<file path="config.mk">
export PLATFORM = asap7
export DESIGN_NAME = hex_display_scan
export DESIGN_NICKNAME = d
export VERILOG_FILES = /design/src/rtl/seg7_pkg.sv /design/src/rtl/scan_timer.sv /design/src/rtl/hex_display_scan.sv
export SDC_FILE = /design/constraint.sdc
export NUM_CORES = 1
export LEC_CHECK = 0
export BUFFER_PORTS_ARGS = -buffer_cell BUFx4_ASAP7_75t_R
export CAP_MARGIN = 20
export CORE_MARGIN = 1
export CORE_UTILIZATION = 45
export CORNER = BC
export CTS_BUF_LIST = BUFx4_ASAP7_75t_R BUFx8_ASAP7_75t_R BUFx16f_ASAP7_75t_R
export CTS_CLUSTER_DIAMETER = 25
export CTS_CLUSTER_SIZE = 20
export DETAILED_ROUTE_END_ITERATION = 8
export PLACE_DENSITY_LB_ADDON = 0.1
export SYNTH_ARGS = -nofsm -noshare
export SYNTH_HDL_FRONTEND = slang
export SYNTH_HIERARCHICAL = 1
export SYNTH_MINIMUM_KEEP_SIZE = 0
export SYNTH_SLANG_ARGS = --single-unit
</file>
<file path="constraint.sdc">
# times in ps, capacitances in fF
create_clock -name clk -period 273 [get_ports clk]
set_input_delay 13.65 -clock clk [delete_from_list [all_inputs] [get_ports clk]]
set_output_delay 13.65 -clock clk [all_outputs]
set_load 5 [all_outputs]
</file>
<file path="src/rtl/seg7_pkg.sv">
// seg7_pkg: shared 7-segment types, blank pattern and hex decode table
package seg7_pkg;
  typedef logic [6:0] seg7_t;
  localparam seg7_t SEG_OFF = 7'h00;
  function automatic seg7_t hex_to_seg(input logic [3:0] nibble);
    case (nibble)
      4'h0: return 7'h3F;
      4'h1: return 7'h06;
      4'h2: return 7'h5B;
      4'h3: return 7'h4F;
      4'h4: return 7'h66;
      4'h5: return 7'h6D;
      4'h6: return 7'h7D;
      4'h7: return 7'h07;
      4'h8: return 7'h7F;
      4'h9: return 7'h6F;
      4'hA: return 7'h77;
      4'hB: return 7'h7C;
      4'hC: return 7'h39;
      4'hD: return 7'h5E;
      4'hE: return 7'h79;
      default: return 7'h71;
    endcase
  endfunction
endpackage

</file>
<file path="src/rtl/scan_timer.sv">
// scan_timer: slot divider and digit index for the multiplexed scan
module scan_timer #(
  parameter int CLK_DIV = 50000,
  parameter int NUM_DIGITS = 4
) (
  input  logic clk,
  input  logic rst,
  output logic [$clog2(CLK_DIV)-1:0] div_cnt,
  output logic [(NUM_DIGITS > 1 ? $clog2(NUM_DIGITS) : 1)-1:0] idx
);
  localparam int CW = $clog2(CLK_DIV);
  localparam int IW = NUM_DIGITS > 1 ? $clog2(NUM_DIGITS) : 1;
  // advance the slot counter and step to the next digit on wrap
  always_ff @(posedge clk or posedge rst)
    if (rst) begin
      div_cnt <= '0;
      idx <= '0;
    end else if (div_cnt == CW'(CLK_DIV - 1)) begin
      div_cnt <= '0;
      idx <= idx == IW'(NUM_DIGITS - 1) ? '0 : idx + 1'b1;
    end else
      div_cnt <= div_cnt + 1'b1;
endmodule

</file>
<file path="src/rtl/hex_display_scan.sv">
// hex_display_scan: static and time-multiplexed hex driver for a 7-segment bank
module hex_display_scan
  import seg7_pkg::*;
#(
  parameter int NUM_DIGITS = 4,
  parameter int CLK_DIV = 50000,
  parameter int BLANK_CYCLES = 16,
  parameter bit SEG_ACTIVE_LOW = 1,
  parameter bit AN_ACTIVE_LOW = 1
) (
  input  logic clk,
  input  logic rst,
  input  logic [4*NUM_DIGITS-1:0] value,
  input  logic [NUM_DIGITS-1:0] dp_mask,
  input  logic load,
  input  logic lz_en,
  input  logic blank,
  output logic [7*NUM_DIGITS-1:0] seg_all,
  output logic [NUM_DIGITS-1:0] dp_all,
  output logic [6:0] seg,
  output logic dp,
  output logic [NUM_DIGITS-1:0] an
);
  localparam int CW = $clog2(CLK_DIV);
  localparam int IW = NUM_DIGITS > 1 ? $clog2(NUM_DIGITS) : 1;
  localparam seg7_t SEG_INV = SEG_ACTIVE_LOW ? 7'h7F : 7'h00;
  localparam logic DP_INV = SEG_ACTIVE_LOW;
  localparam logic AN_INV = AN_ACTIVE_LOW;
  logic [4*NUM_DIGITS-1:0] val_q;
  logic [NUM_DIGITS-1:0] dp_q;
  logic [CW-1:0] div_cnt;
  logic [IW-1:0] idx;
  logic [7*NUM_DIGITS-1:0] pat_all;
  logic [NUM_DIGITS-1:0] sel;
  logic any_nz;
  logic scan_on;
  scan_timer #(.CLK_DIV(CLK_DIV), .NUM_DIGITS(NUM_DIGITS)) u_timer (
    .clk(clk),
    .rst(rst),
    .div_cnt(div_cnt),
    .idx(idx)
  );
  // shadow copy of the displayed value, replaced only on load
  always_ff @(posedge clk or posedge rst)
    if (rst) begin
      val_q <= '0;
      dp_q <= '0;
    end else if (load) begin
      val_q <= value;
      dp_q <= dp_mask;
    end
  // decode each digit; a running OR from the MSB down darkens leading zeros, digit 0 always shows
  always_comb begin
    any_nz = 1'b0;
    pat_all = '0;
    for (int i = NUM_DIGITS - 1; i >= 0; i--) begin
      any_nz = any_nz | (val_q[4*i+:4] != 4'h0);
      pat_all[7*i+:7] = (!lz_en || i == 0 || any_nz) ? hex_to_seg(val_q[4*i+:4]) : SEG_OFF;
    end
    sel = NUM_DIGITS'(1) << idx;
    scan_on = !blank && div_cnt >= CW'(BLANK_CYCLES);
  end
  // register both output forms with polarity applied; blanking window keeps anodes off at slot start
  always_ff @(posedge clk or posedge rst)
    if (rst) begin
      seg_all <= {NUM_DIGITS{SEG_INV}};
      dp_all <= {NUM_DIGITS{DP_INV}};
      seg <= SEG_INV;
      dp <= DP_INV;
      an <= {NUM_DIGITS{AN_INV}};
    end else begin
      seg_all <= (blank ? {NUM_DIGITS{SEG_OFF}} : pat_all) ^ {NUM_DIGITS{SEG_INV}};
      dp_all <= (blank ? '0 : dp_q) ^ {NUM_DIGITS{DP_INV}};
      seg <= (scan_on ? pat_all[7*idx+:7] : SEG_OFF) ^ SEG_INV;
      dp <= (scan_on & dp_q[idx]) ^ DP_INV;
      an <= (scan_on ? sel : '0) ^ {NUM_DIGITS{AN_INV}};
    end
endmodule
</file>
==> impl_results.md, run 1 <==
* Status: complete, no violations
* Total number of vias at 4788
* Post-DRT Antenna Nets at 0
* YS warnings at 33
* WP data required at 310 ps
* Crit-path slowest cell: DFFASRHQNx1
* Leak at 44.4 nW
* Power Density at 12300 nW/µm²
* Worst setup path endpoint: seg[5]
* Crit Path Class: flop to flop
* Clock power share at 27.7%
* Max VDD drop at 0.00307 V
* Switching Fraction at 33.4%
* Final Cell Area at 83.0 µm²
* Final setup fails at 0
* Fill cells at 801
* CTS sink cnt at 82
* Longest Clk Path Bufs at 2
* #FFs+latches synth at 82
* F_max at 4860 MHz
* Worst flop-to-flop path endpoint: seg[5]
* Seq pwr share at 42.1%
* Area occupied by multi-input gates at 29.2 µm²
* Post-CTS Hold Buffers at 41
* Critical path launch point: val_q[15]
* Share of cells above drive strength 1 at 37.9%
* Final hold violation count at 0
* Synth area leaders: DFFASRHQNx1 47%, INVx1 5.7%, OA21x2 4.4%, NAND2x1 3.9%, AO21x1 3.8%
* WL M3 at 596 µm
* Post-DP Area at 78.4 µm²
* Reg2Reg Setup Slack at 67 ps
* Row Count at 44
* Tot Pwr at 1.02 mW
* Yosys cell types at 44
* Max-slew headroom at 65.5%
* Max-cap violations at 0
* Largest net degree at the start of global routing at 41
* PortBufs at 68
* Detailed Routing Iterations Pass 1 at 4
* Worst path cell trace: AND5x2 > AND3x4 > AND4x2 > OR2x2 > AO221x2
* Seq/Total Area, Yosys at 46.7%
* Worst clock skew at 3.21 ps
* Initial Utilization at 46.3%
* M4 WL at 122 µm
* DR top layer: M5
* Fin. max-slew vios at 0
* FFs w/ async S/R, synth at 100%
* Area of the core region at 144 µm²
* CP bufs+invs at 0
* GR Overflow Total at 0
* # IOs at 69
* WP depth at 5
* Cts repair resizes at 0
* Synth top area share at 46.7%
* Post-synthesis cell count at 482
* Comb power frac at 30.2%
* Mean Syn Cell Area at 0.138 µm²
* Area leader, netlist: DFFASRHQNx1
* Tightest hold margin at 1.49 ps
* Root Buffer: BUFx4
* Critical Path End Type: flop
* Die Y at 14.2 µm
* Post-CTS Setup Inserts at 0
* Unrepaired setup endpoints after global routing: false
* CTS Buf Count at 9
* Drt drc at 0
* Switching power at 0.342 mW
* Clock Latency Late Sink at 48 ps
* Internal power at 0.682 mW
* Fin crit share at 75.4%
* NumNets Final at 688
* Drt first-iter violations at 181
* GPL Wtd Cong at 0.537
* Layout area overhead at 24.7%
* Critical path's top delay family: simple AND/OR/NAND/NOR gates
* Critical path arrival at 242 ps
* Number of vias per cell at 6.33
* DR WL/cell at 1.68 µm
* Least-Margin Pin Slew at 110 ps
* FF+latch area at 31.1 µm²
* Min-Delay Path Class: input pin to flop
* Main synth FF type: DFFASRHQNx1
* # diodes at 0
* Routed WL at 1270 µm
* Finished Core Util at 57.8%
* R2R Path Start: val_q[15]
* Die area at 201 µm²
* Worst r2r path cells at 5
* First-pass GRT wire length at 2060 µm
* TritonCTS clock tree: done
* Die X at 14.2 µm
* GRT Total Usage at 8.06%
* Clk pin slew, worst setup/hold paths at 19 ps
* Post-layout min period at 206 ps
* Final HPWL DP at 955 µm
* Sum Neg Setup Slack at 0 ps
* CTS H-tree lvls at 3
* CP startpoint kind: flop
* Crit-path max FO at 9
* M2 Wirelength at 507 µm
* Vias in the first global route at 4354
* Synth Cell Area at 66.6 µm²
* Largest stage delay, worst path at 64 ps
[state kept, by name (all words and copies together) (netlist names)]
name,count
an,4
dp,1
dp_all,4
dp_q,4
seg,7
seg_all,28
u_timer/div_cnt,16
u_timer/idx,2
val_q,16
[Yosys cell counts (2+ instances only)]
cell and instances:
INVx2 2, XNOR2x2 8, AND3x1 20, MAJx2 2, NOR3x1 3, XOR2x2 2
TIEHIx1 2, OA21x2 29, INVx1 87, OR3x1 23, OAI21x1 7, OA31x2 2
OA211x2 10, OR5x1 3, OR2x2 29, NOR2x1 10, AND4x1 5, OR4x1 20
AND2x2 17, AO32x1 5, NAND2x1 30, AO21x1 29, AO31x2 3, AO22x1 3
BUFx3 4, DFFASRHQNx1 82, BUFx2 24, OA22x2 3, AO221x1 3
[power by group through the flow]
stage                     logic (mW)  clock network (mW)  registers, mW
after global routing           0.322               0.303          0.433
after CTS                      0.309               0.289          0.431
after global placement         0.295                   0          0.440
final                          0.309               0.284          0.431
after floorplan                0.237                   0          0.427
after detailed placement       0.296                   0          0.441
[worst min path at each step]
stage	cells after the start	start	end	slack (ps)
2_1_floorplan	1	value[15]	val_q[15]	18
4_1_cts	2	blank	seg_all[2]	1
5_1_grt	2	blank	seg_all[2]	1
6_report	2	blank	seg_all[2]	1
3_5_place_dp	2	value[8]	val_q[8]	35
3_3_place_gp	2	value[13]	val_q[13]	35
[logic make-up (layout without fill, tap and decap cells)]
family          after synthesis  after routing  share of synthesized area [%]
other cells                   2             82                          0.131
fa+ha+maj                     2              2                          0.394
flops                        82             82                           46.7
xor+xnor                     11             11                           2.67
compound gates              100            100                           17.1
buf+inv                     118            224                           9.26
simple gates                167            167                           23.7
[layer usage]
layer	up-vias	track usage (%)
M7	-	0
M4	37	2.52
M2	2600	19.0
M6	0	0
M5	0	3.07
M3	276	15.2
M1	1875	-
[final cells by class]
type / instances / area share (%)
multi-input cells: 280 / 35.2
well taps: 88 / 3.09
clock buffers: 12 / 1.65
inverters: 89 / 4.74
repair buffers: 119 / 13.2
tie cells: 82 / 4.32
clock inverters: 4 / 0.369
flip-flops and latches: 82 / 37.4
[worst register-to-register path: stages (launching register included)]
cell	delay, ps
DFFASRHQNx1	64
AND5x2	35
AND3x4	25
AND4x2	34
OR2x2	17
AO221x2	20
[cells in the final DEF (no fill, tap or decap), drive strengths merged, types with 9 or more instances in the layout]
cell type	count
XNOR2	9
NAND2	30
NOR2	10
OR2	29
BUF	131
DFFASRHQN	82
OR3	25
AND2	17
OA21	29
TIEHI	82
AND3	21
OR4	21
OA211	10
INV	93
AO21	29
[through the flow]
stage	worst slack, ps	instances
CTS	68.9	756
floorplan	40.9	562
global route	61.3	756
finish	67.2	756
global placement	72.6	699
detailed placement	70.6	699
(Power assumes the default switching activity.)
==> run 2: changes to the inputs <==
==> constraint.sdc (replaced) <==
# times in ps, capacitances in fF
create_clock -name clk -period 190 [get_ports clk]
set_input_delay 9.5 -clock clk [delete_from_list [all_inputs] [get_ports clk]]
set_output_delay 9.5 -clock clk [all_outputs]
set_load 5 [all_outputs]
==> impl_results.md, run 2 (same netlist as run 1, synthesis figures left out) <==
* Critical path arrival at 221 ps (-22 ps)
* Area of the core region at 144 µm² (unchanged)
* Area occupied by multi-input gates at 29.2 µm² (unchanged)
* Power Density at 16800 nW/µm² (+36%)
* Max-cap violations at 0 (unchanged)
* Clock Latency Late Sink at 48 ps (about the same)
* # IOs at 69 (unchanged)
* Largest register FFs at 28 (unchanged)
* M4 WL at 128 µm (+4.9%)
* Fin. max-slew vios at 0 (unchanged)
* Post-DP Area at 81.3 µm² (+3.7%)
* Layout Cells excl Fill at 800 (+5.8%)
* Cell count after placement at 731 (+4.6%)
* Fill cells at 774 (-3.4%)
* First-pass GRT wire length at 2170 µm (+5.2%)
* Most common cell after layout, fill and taps aside: INVx1
* NumNets Final at 733 (+6.5%)
* Die X at 14.2 µm (unchanged)
* Sum Neg Setup Slack at 0 ps (unchanged)
* GR Overflow Total at 0 (unchanged)
* Status: complete, no violations
* CTS sink cnt at 82 (unchanged)
* Switching Fraction at 34.1% (+0.68 points)
* Critical Path End Type: flop
* Internal power at 0.959 mW (+41%)
* Die area at 201 µm² (unchanged)
* Crit Path Class: flop to flop
* WL M3 at 613 µm (+2.9%)
* Final HPWL DP at 995 µm (+4.2%)
* Final hold violation count at 0 (unchanged)
* F_max at 5360 MHz (+10%)
* Fin crit share at 98.1% (+23 points)
* Drt first-iter violations at 148 (-18%)
* Post-DRT Antenna Nets at 0 (unchanged)
* Routed WL at 1320 µm (+3.9%)
* Unrepaired setup endpoints after global routing: false
* Detailed Routing Iterations Pass 1 at 4 (unchanged)
* GRT Total Usage at 8.42% (+0.35 points)
* Seq pwr share at 41.7% (-0.4 points)
* Layout area overhead at 30.3%
* Final Cell Area at 86.8 µm² (+4.5%)
* Finished Core Util at 60.4% (+2.6 points)
* CP startpoint kind: flop
* Die Y at 14.2 µm (unchanged)
* Largest register by flop count: seg_all
* Number of vias per cell at 6.26 (-1.1%)
* Total number of vias at 5010 (+4.6%)
* DR WL/cell at 1.65 µm (-1.9%)
* Root Buffer: BUFx4
* Leak at 48.6 nW (+9.5%)
* # diodes at 0 (unchanged)
* Commonest cells after routing, fill and taps aside: 84 x INVx1, 82 x DFFASRHQNx1, 82 x TIEHIx1, 77 x BUFx4, 52 x BUFx2
* Max VDD drop at 0.00413 V (+35%)
* FF+latch area at 31.1 µm² (unchanged)
* Worst clock skew at 2.99 ps (-0.222 ps)
* Initial Utilization at 46.3% (unchanged)
* CTS Buf Count at 9 (unchanged)
* Post-layout min period at 186 ps (-19.4 ps)
* Least-Margin Pin Slew at 111 ps (+0.481 ps)
* Final setup fails at 0 (unchanged)
* Max-slew headroom at 65.4% (-0.15 points)
* GPL Wtd Cong at 0.558 (+4.0%)
* Clock power share at 25.7% (-2.0 points)
* Tightest hold margin at 2.78 ps (+1.29 ps)
* Vias in the first global route at 4548 (+4.5%)
* Clk pin slew, worst setup/hold paths at 19 ps (about the same)
* Min-Delay Path Class: input pin to flop
* TritonCTS clock tree: done
* M2 Wirelength at 539 µm (+6.3%)
* CTS H-tree lvls at 3 (unchanged)
* PortBufs at 68 (unchanged)
* Row Count at 44 (unchanged)
* Share of cells above drive strength 1 at 42.0% (+4.1 points)
* Crit-path max FO at 4 (-5)
* Largest net degree at the start of global routing at 37 (-9.8%)
* WP data required at 224 ps (-85 ps)
* Drt drc at 0 (unchanged)
* Top flop regs: seg_all: 28 flops, u_timer/div_cnt: 16 flops, val_q: 16 flops
* Switching power at 0.496 mW (+45%)
* Comb power frac at 32.6% (+2.4 points)
* Longest Clk Path Bufs at 2 (unchanged)
==> run 2: changes by cell type in the layout (fill, tap and decap cells not counted), sizes merged <==
cell / before / now
INV: 93 / 94
BUF: 131 / 174
==> run 2: timing repair <==
| action | 4_1_cts | 5_1_grt |
|---|---|---|
| endpoints found under the hold margin | 63 | 9 |
| gates resized for setup | 0 | 4 |
| setup endpoints to repair | 0 | 4 |
| hold buffers | 43 | 9 |
| setup buffers | 0 | 2 |
==> run 2: layout make-up <==
class,instances,share of cell area (%)
sequential,82,35.8
multi-input combinational,280,33.7
timing repair buffer,164,17.1
inverter,89,4.57
tie,82,4.13
tap,88,2.96
clock buffer,10,1.26
clock inverter,5,0.420
==> run 2: power by group through the flow <==
stage               Sequential, mW  Combinational, mW  Clock [mW]
floorplan                    0.612              0.341           0
global placement             0.621              0.448           0
detailed placement           0.622              0.450           0
CTS                          0.607              0.469       0.380
global route                 0.610              0.495       0.402
finish                       0.607              0.474       0.375
==> run 2: final timing paths <==
kind	from	end	slack [ps]	cells after the start
max reg2reg	u_timer/div_cnt[7]	seg[0]	4	7
max in group asynchronous	rst	seg_all[7]	122	5
max	u_timer/div_cnt[7]	seg[0]	4	7
min	value[4]	val_q[4]	3	4
min in group asynchronous	rst	u_timer/div_cnt[1]	3	3
min reg2reg	dp_q[2]	dp_all[2]	49	1
==> run 2: critical path: stages (launching register included) <==
cell	delay, ps
DFFASRHQNx1	51
INVx1	11
OR4x1	31
NOR3x1	16
BUFx3	17
OR4x1	15
OR3x1	12
AND3x1	18
==> run 2: routing by layer <==
metal / part of all wire, % / up-vias / global-route usage (%)
M5: 2.7 / 0 / 2.92
M3: 47 / 301 / 14.9
M4: 9.7 / 36 / 2.40
M7: 0 / - / 0
M6: 0 / 0 / 0
M2: 41 / 2709 / 21.4
M1: - / 1964 / -
==> run 2: through the flow <==
| step | total power, mW | worst slack [ps] |
|---|---|---|
| 2_1_floorplan | 0.953 | 1.77 |
| 3_3_place_gp | 1.07 | 7.45 |
| 3_5_place_dp | 1.07 | 4.53 |
| 4_1_cts | 1.46 | 1.62 |
| 5_1_grt | 1.51 | 0.107 |
| 6_report | 1.46 | 3.59 |
==> run 3: changes to the inputs <==
--- a/config.mk
+++ b/config.mk
@@ -10,10 +10,11 @@
 export CORE_MARGIN = 1
 export CORE_UTILIZATION = 45
 export CORNER = BC
-export CTS_BUF_LIST = BUFx4_ASAP7_75t_R BUFx8_ASAP7_75t_R BUFx16f_ASAP7_75t_R
+export CTS_BUF_LIST = BUFx2_ASAP7_75t_R
 export CTS_CLUSTER_DIAMETER = 25
 export CTS_CLUSTER_SIZE = 20
 export DETAILED_ROUTE_END_ITERATION = 8
+export GPL_TIMING_DRIVEN = 0
 export PLACE_DENSITY_LB_ADDON = 0.1
 export SYNTH_ARGS = -nofsm -noshare
 export SYNTH_HDL_FRONTEND = slang
==> constraint.sdc (replaced) <==
# times in ps, capacitances in fF
create_clock -name clk -period 240 [get_ports clk]
set_input_delay 12 -clock clk [delete_from_list [all_inputs] [get_ports clk]]
set_output_delay 12 -clock clk [all_outputs]
set_load 5 [all_outputs]
==> impl_results.md, run 3 (same netlist as run 1, synthesis figures left out) <==
* Post-DP Area at 79.8 µm² (-1.8%)
* Worst clock skew at 4.53 ps (+1.54 ps)
* M4 WL at 129 µm (+0.78%)
* Unrepaired setup endpoints after global routing: false
* # IOs at 69 (unchanged)
* Critical path launch point: u_timer/div_cnt[11]
* R2R Path Start: u_timer/div_cnt[11]
* Status: complete, no violations
* Worst setup path endpoint: seg[0]
* WL M3 at 629 µm (+2.6%)
* Worst path cell trace: INVx1 > OR4x1 > NOR3x1 > OR2x2 > OA33x2 > AND3x1
* Initial Utilization at 46.3% (unchanged)
* Total number of vias at 4961 (-0.98%)
* First-pass GRT wire length at 2100 µm (-3.1%)
* Critical path arrival at 239 ps (+19 ps)
* Power Density at 12800 nW/µm² (-24%)
* Die Y at 14.2 µm (unchanged)
* Largest register FFs at 28 (unchanged)
* Fin crit share at 85.5% (-13 points)
* Detailed Routing Iterations Pass 1 at 4 (unchanged)
* Commonest cells after routing, fill and taps aside: 87 x BUFx2, 86 x INVx1, 82 x DFFASRHQNx1, 82 x TIEHIx1, 67 x BUFx4
* Crit-path max FO at 7 (+3)
* Crit Path Class: flop to flop
* Clock Latency Late Sink at 49 ps (about the same)
* Largest stage delay, worst path at 55 ps (+3 ps)
* Die area at 201 µm² (unchanged)
* F_max at 4880 MHz (-9.1%)
* Row Count at 44 (unchanged)
* Drt drc at 0 (unchanged)
* Top flop regs: seg_all: 28 flops, u_timer/div_cnt: 16 flops, val_q: 16 flops
* # diodes at 0 (unchanged)
* DR WL/cell at 1.69 µm (+2.5%)
* Reg2Reg Setup Slack at 35 ps (+31 ps)
* PortBufs at 67 (-1.5%)
* Fin. max-slew vios at 0 (unchanged)
* Max-cap violations at 0 (unchanged)
* Critical Path End Type: flop
* Worst r2r path cells at 6 (-1)
* Vias in the first global route at 4473 (-1.6%)
* Final HPWL DP at 998 µm (+0.28%)
* CTS sink cnt at 82 (unchanged)
* CTS Buf Count at 9 (unchanged)
* Die X at 14.2 µm (unchanged)
* Worst flop-to-flop path endpoint: seg[0]
* Max VDD drop at 0.00345 V (-17%)
* GPL Wtd Cong at 0.545 (-2.3%)
* Final setup fails at 0 (unchanged)
* GR Overflow Total at 0 (unchanged)
* Final hold violation count at 0 (unchanged)
* Least-Margin Pin Slew at 136 ps (+25.6 ps)
* Max-slew headroom at 57.4% (-8.0 points)
* Leak at 45.3 nW (-6.8%)
* Root Buffer: BUFx2
* Share of cells above drive strength 1 at 40.5% (-1.5 points)
* Tightest hold margin at 2.92 ps (+0.140 ps)
* Number of vias per cell at 6.32 (+0.91%)
* Final Cell Area at 84.7 µm² (-2.4%)
* Area of the core region at 144 µm² (unchanged)
* Most common cell after layout, fill and taps aside: BUFx2
* Drt first-iter violations at 98 (-34%)
* CTS H-tree lvls at 3 (unchanged)
* TritonCTS clock tree: done
* Routed WL at 1330 µm (+0.53%)
* Post-layout min period at 205 ps (+18.7 ps)
* Min-Delay Path Class: input pin to asynchronous set/reset pin
* Cts repair resizes at 0 (unchanged)
* Clk pin slew, worst setup/hold paths at 28 ps (+9 ps)
* WP data required at 274 ps (+50 ps)
* NumNets Final at 719 (-1.9%)
* CP startpoint kind: flop
* M2 Wirelength at 522 µm (-3.2%)
* Layout area overhead at 27.2%
* Longest Clk Path Bufs at 2 (unchanged)
* Crit-path slowest cell: DFFASRHQNx1
* GRT Total Usage at 8.24% (-0.17 points)
* Tot Pwr at 1.08 mW (-26%)
* Fill cells at 794 (+2.6%)
* Post-DRT Antenna Nets at 0 (unchanged)
* Largest register by flop count: seg_all
* Post-CTS Hold Buffers at 44 (+2.3%)
* Largest net degree at the start of global routing at 34 (-8.1%)
* Post-CTS Setup Inserts at 0 (unchanged)
## run 3: cell count changes in the layout (fill, tap and decap cells not counted), sizes merged
cell	before	now
BUF	174	160
INV	94	93
## run 3: worst min-delay path by stage
stage	to	cells past startpoint
6_report	u_timer/div_cnt[3]	3
5_1_grt	dp_q[3]	4
4_1_cts	val_q[12]	4
3_5_place_dp	val_q[12]	2
3_3_place_gp	val_q[14]	2
2_1_floorplan	val_q[15]	1
## run 3: report_power, final
group	leakage, nW	total [mW]	switching (mW)	internal [mW]
logic	34.9	0.380	0.198	0.182
clock network	0.598	0.229	0.167	0.0623
registers	9.80	0.473	0.0173	0.456
## run 3: cell type report
type | count | area, µm² | area share (%)
flip-flops and latches | 82 | 31.1 | 36.7
multi-input cells | 280 | 29.2 | 34.5
repair buffers | 121 | 11.0 | 13.0
inverters | 89 | 3.94 | 4.65
tie cells | 82 | 3.59 | 4.24
well taps | 88 | 2.57 | 3.03
plain buffers | 29 | 2.25 | 2.65
clock buffers | 10 | 0.729 | 0.861
clock inverters | 4 | 0.262 | 0.310
## run 3: worst max-delay path: cells and delay by family (launching register included)
| kind | cells | cell delay [ps] |
|---|---|---|
| simple gates | 4 | 95 |
| flops | 1 | 55 |
| compound gates | 1 | 23 |
| buf+inv | 1 | 18 |
## run 3: through the flow
stage	std cells	util, %	setup TNS [ps]	worst slack, ps
after floorplan	562	-	0	9.58
after global placement	717	55.3	-2227	-53.1
after detailed placement	718	55.5	0	41.0
after CTS	776	58.5	0	35.2
after global routing	785	58.9	0	29.2
final	785	58.9	0	34.9
## run 3: routing by layer
metal	share of wire (%)	vias up	global-route usage, %
M5	3.2	0	2.92
M6	0	0	0
M2	39	2730	19.8
M3	47	255	15.3
M7	0	-	0
M4	9.7	41	2.62
M1	-	1935	-
